===== src/rtl/disp_arbiter.sv =====
// Display arbiter: grants the shared 4-digit 7-seg display to one of four
// requesters by fixed priority (index 0 highest). A granted pair is shown for
// HOLD ce ticks, after which the display falls back to the default pair.
//
// state | meaning
// IDLE  | no owner, display tracks def0/def1, any request is granted
// SHOW  | owner's latched pair on display, hold timer running on ce
module disp_arbiter #(
    parameter int W    = 16,
    parameter int HOLD = 400
) (
    input  logic        clk,
    input  logic        rst_n,
    input  logic        ce,
    input  logic [7:0]  def0,
    input  logic [7:0]  def1,
    input  logic [3:0]  req,
    input  logic [31:0] val0,
    input  logic [31:0] val1,
    output logic [3:0]  ack,
    output logic [7:0]  bin_out0,
    output logic [7:0]  bin_out1,
    output logic [1:0]  owner,
    output logic        busy
);

    typedef enum logic {IDLE, SHOW} state_t;

    localparam logic [W-1:0] HOLD_LAST = W'(HOLD - 1);

    state_t         state_q, state_d;
    logic [W-1:0]   cnt_q, cnt_d;
    logic [3:0]     ack_q, ack_d;
    logic [7:0]     bin0_q, bin0_d;
    logic [7:0]     bin1_q, bin1_d;
    logic [1:0]     owner_q, owner_d;
    logic           busy_q, busy_d;

    logic [3:0]     req_eff;
    logic           cand_vld;
    logic [1:0]     cand_idx;
    logic [4:0]     cand_lsb;
    logic           do_grant;

    // Mask a request during its own ack cycle so a requester that drops req
    // after seeing ack is not granted a second time.
    assign req_eff = req & ~ack_q;

    // Fixed-priority pick: lowest requesting index wins.
    always_comb begin
        cand_vld = 1'b1;
        cand_idx = 2'd0;
        if (req_eff[0]) begin
            cand_idx = 2'd0;
        end else if (req_eff[1]) begin
            cand_idx = 2'd1;
        end else if (req_eff[2]) begin
            cand_idx = 2'd2;
        end else if (req_eff[3]) begin
            cand_idx = 2'd3;
        end else begin
            cand_vld = 1'b0;
        end
    end

    assign cand_lsb = {cand_idx, 3'b000};

    // In SHOW only an equal-or-higher priority candidate may take over
    // (retrigger or preemption); lower priority waits for expiry.
    assign do_grant = cand_vld && ((state_q == IDLE) || (cand_idx <= owner_q));

    // Next-state and registered-output logic.
    always_comb begin
        state_d = state_q;
        cnt_d   = cnt_q;
        ack_d   = 4'b0000;
        bin0_d  = bin0_q;
        bin1_d  = bin1_q;
        owner_d = owner_q;
        busy_d  = busy_q;

        if (do_grant) begin
            state_d = SHOW;
            cnt_d   = '0;
            ack_d   = 4'b0001 << cand_idx;
            bin0_d  = val0[cand_lsb +: 8];
            bin1_d  = val1[cand_lsb +: 8];
            owner_d = cand_idx;
            busy_d  = 1'b1;
        end else begin
            case (state_q)
                IDLE: begin
                    bin0_d = def0;
                    bin1_d = def1;
                end
                SHOW: begin
                    if (ce) begin
                        if (cnt_q == HOLD_LAST) begin
                            state_d = IDLE;
                            cnt_d   = '0;
                            busy_d  = 1'b0;
                            bin0_d  = def0;
                            bin1_d  = def1;
                        end else begin
                            cnt_d = cnt_q + 1'b1;
                        end
                    end
                end
                default: begin
                    state_d = IDLE;
                end
            endcase
        end
    end

    // State and output registers with synchronous active-low reset.
    always_ff @(posedge clk) begin
        if (!rst_n) begin
            state_q <= IDLE;
            cnt_q   <= '0;
            ack_q   <= 4'b0000;
            bin0_q  <= 8'h00;
            bin1_q  <= 8'h00;
            owner_q <= 2'd0;
            busy_q  <= 1'b0;
        end else begin
            state_q <= state_d;
            cnt_q   <= cnt_d;
            ack_q   <= ack_d;
            bin0_q  <= bin0_d;
            bin1_q  <= bin1_d;
            owner_q <= owner_d;
            busy_q  <= busy_d;
        end
    end

    assign ack      = ack_q;
    assign bin_out0 = bin0_q;
    assign bin_out1 = bin1_q;
    assign owner    = owner_q;
    assign busy     = busy_q;

endmodule


===== config.mk =====
export PLATFORM = ihp-sg13g2
export DESIGN_NAME = disp_arbiter
export DESIGN_NICKNAME = d
export VERILOG_FILES = /design/src/rtl/disp_arbiter.sv
export SDC_FILE = /design/constraint.sdc
export NUM_CORES = 1
export LEC_CHECK = 0
export ABC_AREA = 1
export BUFFER_PORTS_ARGS = -buffer_cell sg13g2_buf_4
export CAP_MARGIN = 5
export CORE_ASPECT_RATIO = 1.75
export CORE_MARGIN = 25
export CORE_UTILIZATION = 40
export DETAILED_ROUTE_END_ITERATION = 7
export PLACE_DENSITY_LB_ADDON = 0.08
export SLEW_MARGIN = 20
export SYNTH_ARGS = -nofsm -noshare
export SYNTH_HDL_FRONTEND = slang
export SYNTH_SLANG_ARGS = --single-unit

===== constraint.sdc =====
create_clock -name clk -period 3.29 [get_ports clk]
set_input_delay 0.658 -clock clk [delete_from_list [all_inputs] [get_ports clk]]
set_output_delay 0.658 -clock clk [all_outputs]
set_load 0.01 [all_outputs]

==> results of run 1 <==
==> Yosys cell counts, drive strengths merged <==
cell / count / share of area (%)
a21oi: 37 / 7.3
a22oi: 11 / 2.6
and2: 2 / 0.40
buf: 15 / 3.1
dfrbpq: 40 / 43
inv: 27 / 3.3
nand2: 58 / 9.6
nand2b: 41 / 8.1
nand3: 29 / 5.7
nand4: 3 / 0.71
nor2: 39 / 6.5
nor2b: 5 / 1.1
nor3: 18 / 4.8
nor4: 2 / 0.48
o21ai: 16 / 3.2
tiehi: 1 / 0.16
==> flip-flops by register name, summed over array words and instances, names as in the netlist <==
| name | cells |
|---|---|
| busy | 1 |
| bin_out0 | 8 |
| state_q | 1 |
| bin_out1 | 8 |
| ack | 4 |
| owner | 2 |
| cnt_q | 16 |
==> cell families (layout without fill, tap and decap cells) <==
family / after synthesis / in the layout / synth area share (%)
AOI/OAI and AO/OA: 64 / 64 / 13.1
buffers and inverters: 42 / 168 / 6.38
DFF: 40 / 40 / 42.8
other: 1 / 40 / 0.159
and+or+nand+nor: 197 / 197 / 37.5
==> report_power, final <==
group          total, W  switching, W  internal (W)
clock network  0.000322      0.000121      0.000200
registers      0.000725     0.0000166      0.000708
logic          0.000275      0.000135      0.000140
total           0.00132      0.000273       0.00105
==> layout by cell type, fill, tap and decap left out, types with 4 or more instances in the layout <==
master,count
nand3_1,29
nand2b_1,41
tiehi,40
nand2_1,53
dfrbpq_1,40
inv_1,24
nor3_1,10
nand2_2,5
buf_8,9
a22oi_1,11
o21ai_1,16
buf_1,23
nor2_1,35
nor3_2,8
nor2_2,4
buf_4,109
a21oi_1,37
==> layout make-up <==
cell class	instances	area share, %
clock buffers	9	3.18
inverters	27	2.28
multi-input cells	261	34.7
flip-flops and latches	40	29.3
tie cells	40	4.34
repair buffers	132	26.2
==> worst reg2reg max path, stage by stage (launching register included) <==
cell and delay (ns):
dfrbpq_1 0.18, nor2_2 0.07, o21ai_1 0.05, o21ai_1 0.05
nand2_1 0.10, buf_1 0.15, inv_1 0.16, buf_1 0.20
buf_1 0.19, a21oi_1 0.10, a22oi_1 0.12, nand2_1 0.07
nand2_1 0.04, a21oi_1 0.04, nor2_1 0.05
==> layer usage <==
metal	GRT usage, %	vias up	wire length [µm]
Metal3	9.32	40	4570
Metal4	0	0	198
Metal5	0	-	0
Metal2	20.5	1135	7800
Metal1	-	1460	-
==> per-stage QoR <==
| step | area (µm²) | power [W] |
|---|---|---|
| after CTS | 6680 | 0.00133 |
| after global placement | 6470 | 0.00101 |
| after global routing | 6680 | 0.00138 |
| final | 6680 | 0.00132 |
| after floorplan | 4860 | 0.000865 |
| after detailed placement | 6470 | 0.00101 |
==> worst max-delay path by stage <==
stage,cells past startpoint,endpoint,start
finish,16,bin_out1[1],req[3]
global route,16,bin_out0[6],req[3]
CTS,16,bin_out0[6],req[3]
detailed placement,16,bin_out0[6],req[3]
global placement,15,bin_out0[6],req[2]
floorplan,14,cnt_q[11],req[3]
==> run_results.csv, run 1 <==
group,metric,value,unit
critical_path,crit_type,"input port to flip-flop",
logic_synthesis,synth_cell_type_count,23,
route,wl_per_cell,24.7,µm
cts,htree_levels,3,
critical_path,crit_path_start_kind,"input port",
route,drt_iter0_drc,113,
cells_and_area,final_util,59.6,%
critical_path,crit_chain,"buf_4, inv_1, nor2_2, o21ai_1, o21ai_1, nand2_1, buf_1, inv_1, buf_1, buf_1, a21oi_1, a22oi_1, nand2_1, nand2_1, a21oi_1, nor2_1",
sta,rsz0062_at_grt,"no",
sta,setup_viol,0,
critical_path,crit_path_max_fanout,8,
min_path,worst_hold_path.endpoint,"busy",
critical_path,r2r_slack,1.57,ns
cts,clkSinkCount,40,
cells_and_area,layout.area.seq,1960,µm²
cts,clk_latency,0.17,ns
global_routing,gr-total-overflow,0,
cells_and_area,final_cells,509,
cts,cts_tree,"done",
power,ir_drop,0.00209,V
sta,worst_pin_slew,0.261,ns
logic_synthesis,syn_inst,344,
power,total_leakage_power,319,nW
cells_and_area,final_nets,598,
global_routing,grt_util_all_layers,7.10,%
route,ant_nets,0,
critical_path,crit_buf_inv,6,
global_routing,grt_pass1_wl,19.3,mm
die,taps,0,
route,drt-pass1-iter-count,4,
cts,clkSlewWorstSetupHoldPaths,0.03,ns
cts,postCtsResizedCells,0,
sta,final_max_slew_viol_count,0,
critical_path,r2r_cells,14,
sta,fmax,0.474,GHz
cells_and_area,drive_gt1_share,27.5,%
global_routing,grt_max_degree,9,
placement,io_buffers,109,
global_routing,first_global_vias,2744,
sta,fin_ws,1.18,ns
cts,cts_setup_buffers,0,
placement,placed_cells,500,
logic_synthesis,syn-cell-area,4580,µm²
sta,worst_hold_slack,0.302,ns
min_path,whs_path_depth,2,
route,vias,2635,
critical_path,worstReg2RegEnd,"bin_out1[1]",
critical_path,crit_family,"buffers and inverters",
sta,setup_tns,0,ns
logic_synthesis,yosys_warnings,1,
placement,dp_slack,1.02,ns
die,core_area,11200,µm²
global_routing,antenna_found_initial,0,
logic_synthesis,avgSynthCellArea,13.3,µm²
route,drc_errors,0,
sta,slew_headroom,89.6,%
placement,place_congestion,0.537,
die,chipHeight,192,µm
power,p_per_area,198,nW/µm²
critical_path,timing.rr.start,"ack[3]",
cts,cts_buffer_depth,2,
die,io_pins,110,
outcome,run_status,"finished, final reports clean",
run,maxCapViolCount,0,
placement,place_hpwl,10.9,mm
die,dieArea,25100,µm²
critical_path,end_kind,"flip-flop",
route,vias_per_cell,5.18,
cells_and_area,area_delta_synth_final,46.0,%
critical_path,required,3.34,ns
cells_and_area,multi_input_area,2320,µm²
cts,cts_buffers,9,
sta,drv_fanout,0,
critical_path,slowest_delay,0.20,ns
cts,ctsRootBufferMaster,"buf_8",
cts,cts_hold_buf,0,
min_path,min_path_type,"flip-flop to flip-flop",
die,dieWidth,131,µm
logic_synthesis,synth_seq_area_share,42.8,%
sta,finClkSkew,0.00346,ns
critical_path,slowest_stage,"buf_1",
logic_synthesis,synth-seq-cells,40,
route,wl,12.6,mm
cells_and_area,antenna_cells,0,
min_path,min-delay-start,"busy",
sta,hold_viol_final,0,
die,start_util,40.8,%
die,rows,37,
cells_and_area,n_fill_cell,668,
critical_path,cp_data_arrival_time,2.16,ns
sta,finalCritPeriodShare,64.2,%
sta,fin_crit,2.11,ns
No activity file was read; power rests on OpenSTA's default activity.
==> run 2, diff against run 1 <==
==> constraint.sdc (replaced) <==
create_clock -name clk -period 2 [get_ports clk]
set_input_delay 0.4 -clock clk [delete_from_list [all_inputs] [get_ports clk]]
set_output_delay 0.4 -clock clk [all_outputs]
set_load 0.01 [all_outputs]
==> run 2 against run 1 <==
Effect of this change:
- cell count up 0.98%
- utilization up 0.37 points
- clock skew down 0.00056 ns
- power up 66%
- via count up 2.9%
- critical path depth down 1
- wire length up 3.7%
- count of clock-buffer cells in the layout unchanged
- non-clock buffer count up 5
- sequential share of layout area down 0.18 points
- cell area up 0.62%
- register-to-register slack worse by 1.2 ns
==> run_results.csv, run 2 (synthesis gave the netlist of run 1 again) <==
group,metric,value,unit
cts,postCtsResizedCells,0,
global_routing,antenna_found_initial,0,
placement,place_congestion,0.544,
sta,setup_tns,0,ns
cells_and_area,final_cell_mix,"buf_4, nand2_1, nand2b_1",
power,intPower,0.00173,W
die,rows,37,
sta,finClkSkew,0.00290,ns
sta,slew_headroom,89.1,%
power,pwr-share-comb,21.3,%
global_routing,gr-total-overflow,0,
die,dieWidth,131,µm
cells_and_area,final_util,60.0,%
die,chipHeight,192,µm
cells_and_area,largest-register,"cnt_q",
critical_path,crit_buf_inv,6,
cts,cts_buffer_depth,2,
route,drt-pass1-iter-count,4,
cells_and_area,drive_gt1_share,27.8,%
critical_path,crit_chain,"buf_4, inv_1, o21ai_1, o21ai_1, nand2_1, buf_1, buf_2, buf_1, buf_1, nand2_1, a22oi_1, nand2_1, nand2_1, a21oi_1, nor2_1",
global_routing,first_global_vias,2831,
cts,clkSlewWorstSetupHoldPaths,0.03,ns
placement,place_hpwl,11.1,mm
route,metal4_length,275,µm
route,wl_metal3,4.80,mm
critical_path,end_kind,"flip-flop",
power,p_sw_share,21.0,%
power,ir_drop,0.00334,V
cts,cts_hold_buf,0,
run,maxCapViolCount,0,
power,switching_power,0.000459,W
min_path,min_path_type,"flip-flop to flip-flop",
outcome,run_status,"finished, final reports clean",
critical_path,cp_common_cell,"nand2_1",
critical_path,crit_family,"buffers and inverters",
route,vias_per_cell,5.28,
cts,cts_buffers,9,
cts,ctsRootBufferMaster,"buf_8",
die,dieArea,25100,µm²
route,ant_nets,0,
die,taps,0,
sta,hold_viol_final,0,
sta,setup_viol,0,
die,io_pins,110,
sta,rsz0062_at_grt,"no",
cts,clkSinkCount,40,
sta,finalCritPeriodShare,85.2,%
global_routing,grt_pass1_wl,19.8,mm
power,p_per_area,326,nW/µm²
critical_path,slowest_stage,"buf_1",
global_routing,grt_util_all_layers,7.29,%
sta,drv_fanout,0,
cells_and_area,final_common_cell,"buf_4",
power,p_seq_share,54.4,%
die,start_util,40.8,%
route,drt-metal2-wl,7.96,mm
global_routing,grt_max_degree,9,
critical_path,crit_type,"input port to flip-flop",
critical_path,required,2.05,ns
placement,io_buffers,109,
cts,clk_latency,0.17,ns
route,drt_iter0_drc,134,
sta,fin_crit,1.70,ns
critical_path,slowest_delay,0.20,ns
critical_path,crit_path_start_kind,"input port",
die,core_area,11200,µm²
cts,cts_setup_buffers,0,
route,wl_per_cell,25.4,µm
route,wl,13.0,mm
sta,worst_pin_slew,0.274,ns
critical_path,crit_path_max_fanout,8,
route,vias,2712,
cts,cts_tree,"done",
power,total_leakage_power,312,nW
cells_and_area,antenna_cells,0,
power,power.share.clock,24.3,%
cts,htree_levels,3,
cells_and_area,final_nets,603,
sta,fmax,0.587,GHz
critical_path,cp_data_arrival_time,1.75,ns
sta,final_max_slew_viol_count,0,
route,drc_errors,0,
cells_and_area,largest_reg_flops,16,
cells_and_area,area_delta_synth_final,46.9,%
[run 2: cell types whose count changed in the layout (fill, tap and decap cells not counted)]
cell / delta
buf_2: +3
buf_1: +2
[run 2: path summary, 6_finish.rpt]
kind	startpoint	to	slack, ns	cells after the start
min reg2reg	busy	busy	0.30	2
max reg2reg	ack[3]	bin_out0[6]	0.40	14
min	busy	busy	0.30	2
max	req[2]	bin_out0[6]	0.30	15
[run 2: metal layers]
layer	share of wire (%)	GRT usage (%)	vias to the layer above
Metal3	37	9.76	64
Metal2	61	20.8	1175
Metal1	-	-	1473
Metal5	0	0	-
Metal4	2.1	0	0
[run 2: power groups by stage]
stage | Sequential [W] | Combinational, W | Clock (W)
6_report | 0.00119 | 0.000466 | 0.000532
5_1_grt | 0.00120 | 0.000523 | 0.000572
4_1_cts | 0.00119 | 0.000471 | 0.000542
3_5_place_dp | 0.00120 | 0.000469 | 0
3_3_place_gp | 0.00120 | 0.000462 | 0
2_1_floorplan | 0.00120 | 0.000218 | 0
[run 2: cell type report]
cell class | instances | area [µm²]
inverter | 27 | 152
tie | 40 | 290
sequential | 40 | 1960
fill | 682 | 4490
timing repair buffer | 137 | 1790
clock buffer | 9 | 212
multi-input combinational | 261 | 2320
[run 2: worst min-delay path, delay by kind of cell, from the launching register on]
kind,cells,cell delay [ns]
flops,1,0.18
simple gates,2,0.08
[run 2: metrics by stage]
stage / hold WS [ns] / setup WS (ns) / cell area, µm² / instances / total power, W
5_1_grt: 0.325 / 0.143 / 6720 / 514 / 0.00229
6_report: 0.303 / 0.295 / 6720 / 514 / 0.00219
2_1_floorplan: 0.295 / 0.570 / 4860 / 383 / 0.00142
4_1_cts: 0.307 / 0.319 / 6720 / 514 / 0.00221
3_3_place_gp: 0.296 / 0.206 / 6510 / 505 / 0.00166
3_5_place_dp: 0.299 / 0.142 / 6510 / 505 / 0.00167
==> run 3, diff against run 2 <==
--- a/config.mk
+++ b/config.mk
@@ -8,7 +8,6 @@
 export ABC_AREA = 1
 export BUFFER_PORTS_ARGS = -buffer_cell sg13g2_buf_4
 export CAP_MARGIN = 5
-export CORE_ASPECT_RATIO = 1.75
 export CORE_MARGIN = 25
 export CORE_UTILIZATION = 40
 export DETAILED_ROUTE_END_ITERATION = 7
==> run 3 against run 2 <==
Effect of this change:
- combinational power about the same
- count of clock-buffer cells in the layout unchanged
- non-clock buffer count decreased by 3
- global-route usage up 0.12 points
- first-iteration DRC count is 17% higher
- worst setup slack improved by 0.16 ns
- power is 8.9% lower
- worst hold slack got worse by 0.0029 ns
- largest cell class unchanged
- fmax up 11%
- wire length shrank 1.9%
- sequential power is essentially flat
- cell count decreased by 0.58%
==> run_results.csv, run 3 (synthesis gave the netlist of run 1 again) <==
group,metric,value,unit
outcome,run_status,"finished, final reports clean",
sta,final_max_slew_viol_count,0,
cts,cts_hold_buf,0,
critical_path,crit_path_start_kind,"flip-flop",
critical_path,slowest_stage,"nand2_1",
placement,place_congestion,0.569,
cells_and_area,area_delta_synth_final,45.1,%
cts,cts_buffer_depth,2,
power,ir_drop,0.00453,V
die,core_area,10800,µm²
sta,fin_crit,1.54,ns
cts,cts_buffers,9,
cells_and_area,drive_gt1_share,28.2,%
critical_path,required,2.10,ns
sta,slew_headroom,89.8,%
critical_path,crit_family,"simple AND/OR/NAND/NOR gates",
sta,fmax,0.649,GHz
die,start_util,42.3,%
cts,cts_setup_buffers,0,
sta,finalCritPeriodShare,77.0,%
route,drt-pass1-iter-count,4,
min_path,min_path_type,"flip-flop to flip-flop",
global_routing,antenna_found_initial,0,
global_routing,gr-total-overflow,0,
sta,drv_fanout,0,
die,rows,27,
global_routing,grt_max_degree,9,
global_routing,grt_pass1_wl,19.7,mm
die,chipHeight,157,µm
cts,clk_latency,0.22,ns
die,dieArea,24600,µm²
sta,setup_viol,0,
critical_path,cp_data_arrival_time,1.65,ns
cts,ctsRootBufferMaster,"buf_4",
run,maxCapViolCount,0,
sta,finClkSkew,0.00421,ns
cts,clkSlewWorstSetupHoldPaths,0.04,ns
power,total_leakage_power,302,nW
global_routing,first_global_vias,2793,
cts,htree_levels,3,
sta,rsz0062_at_grt,"no",
cells_and_area,layout.area.seq,1960,µm²
route,vias_per_cell,5.16,
die,dieWidth,157,µm
placement,place_hpwl,11.1,mm
cells_and_area,n_fill_cell,608,
route,vias,2637,
route,ant_nets,0,
cells_and_area,final_common_cell,"buf_4",
route,drt_iter0_drc,157,
die,taps,0,
sta,worst_hold_slack,0.300,ns
cts,clkSinkCount,40,
cells_and_area,final_nets,600,
sta,worst_pin_slew,0.256,ns
sta,setup_tns,0,ns
route,wl,12.8,mm
placement,io_buffers,109,
global_routing,grt_util_all_layers,7.41,%
critical_path,end_kind,"flip-flop",
critical_path,crit_buf_inv,3,
cells_and_area,multi_input_area,2320,µm²
cts,cts_tree,"done",
power,p_per_area,300,nW/µm²
cells_and_area,antenna_cells,0,
critical_path,cp_common_cell,"a21oi_1",
critical_path,crit_path_max_fanout,8,
route,drc_errors,0,
die,io_pins,110,
route,wl_per_cell,25.0,µm
cts,postCtsResizedCells,0,
critical_path,crit_type,"flip-flop to flip-flop",
cells_and_area,largest-register,"cnt_q",
critical_path,slowest_delay,0.21,ns
cells_and_area,largest_reg_flops,16,
sta,hold_viol_final,0,
critical_path,crit_chain,"nor2_1, nand3_1, nor4_1, nand4_1, nand2_1, inv_1, nand2_2, inv_2, buf_1, a21oi_1, a21oi_1",
cells_and_area,final_cell_mix,"buf_4, nand2_1, nand2b_1",
-- run 3: cell count changes in the layout (fill, tap and decap cells not counted) --
cell and delta:
buf_1 -4, buf_2 -1, buf_4 +10, buf_8 -8
-- run 3: layout make-up --
cell class / instances / area share [%]
multi-input cells: 261 / 34.9
flip-flops and latches: 40 / 29.5
repair buffers: 134 / 27.0
tie cells: 40 / 4.37
inverters: 27 / 2.29
clock buffers: 9 / 1.97
-- run 3: tightest hold or removal path, delay by kind of cell (launching register included) --
family / cells / cell delay (ns)
flops: 1 / 0.18
simple gates: 2 / 0.08
-- run 3: power breakdown --
group          switching, W  internal (W)  total, W
logic              0.000230      0.000238  0.000468
registers         0.0000250       0.00116   0.00119
clock network      0.000175      0.000165  0.000340
-- run 3: through the flow --
step / std cells / setup slack, ns / cell area (µm²) / power (W) / utilization, %
2_1_floorplan: 383 / 0.570 / 4860 / 0.00142 / -
3_3_place_gp: 502 / 0.277 / 6510 / 0.00166 / 60.1
6_report: 511 / 0.459 / 6640 / 0.00199 / 61.4
5_1_grt: 511 / 0.233 / 6640 / 0.00209 / 61.4
4_1_cts: 511 / 0.439 / 6640 / 0.00201 / 61.4
3_5_place_dp: 502 / 0.224 / 6510 / 0.00167 / 60.1
-- run 3: final timing paths --
path | startpoint | to | slack [ns] | cells after the start
worst max-delay path | cnt_q[5] | bin_out1[5] | 0.46 | 11
worst min-delay path | busy | busy | 0.30 | 2
worst max register to register | cnt_q[5] | bin_out1[5] | 0.46 | 11
worst min register to register | busy | busy | 0.30 | 2
-- run 3: metal layers --
metal,vias to the layer above,wire [µm],global-route usage (%)
Metal1,1460,-,-
Metal2,1132,7190,19.3
Metal3,41,5430,11.2
Metal4,4,160,0
Metal5,-,5,0
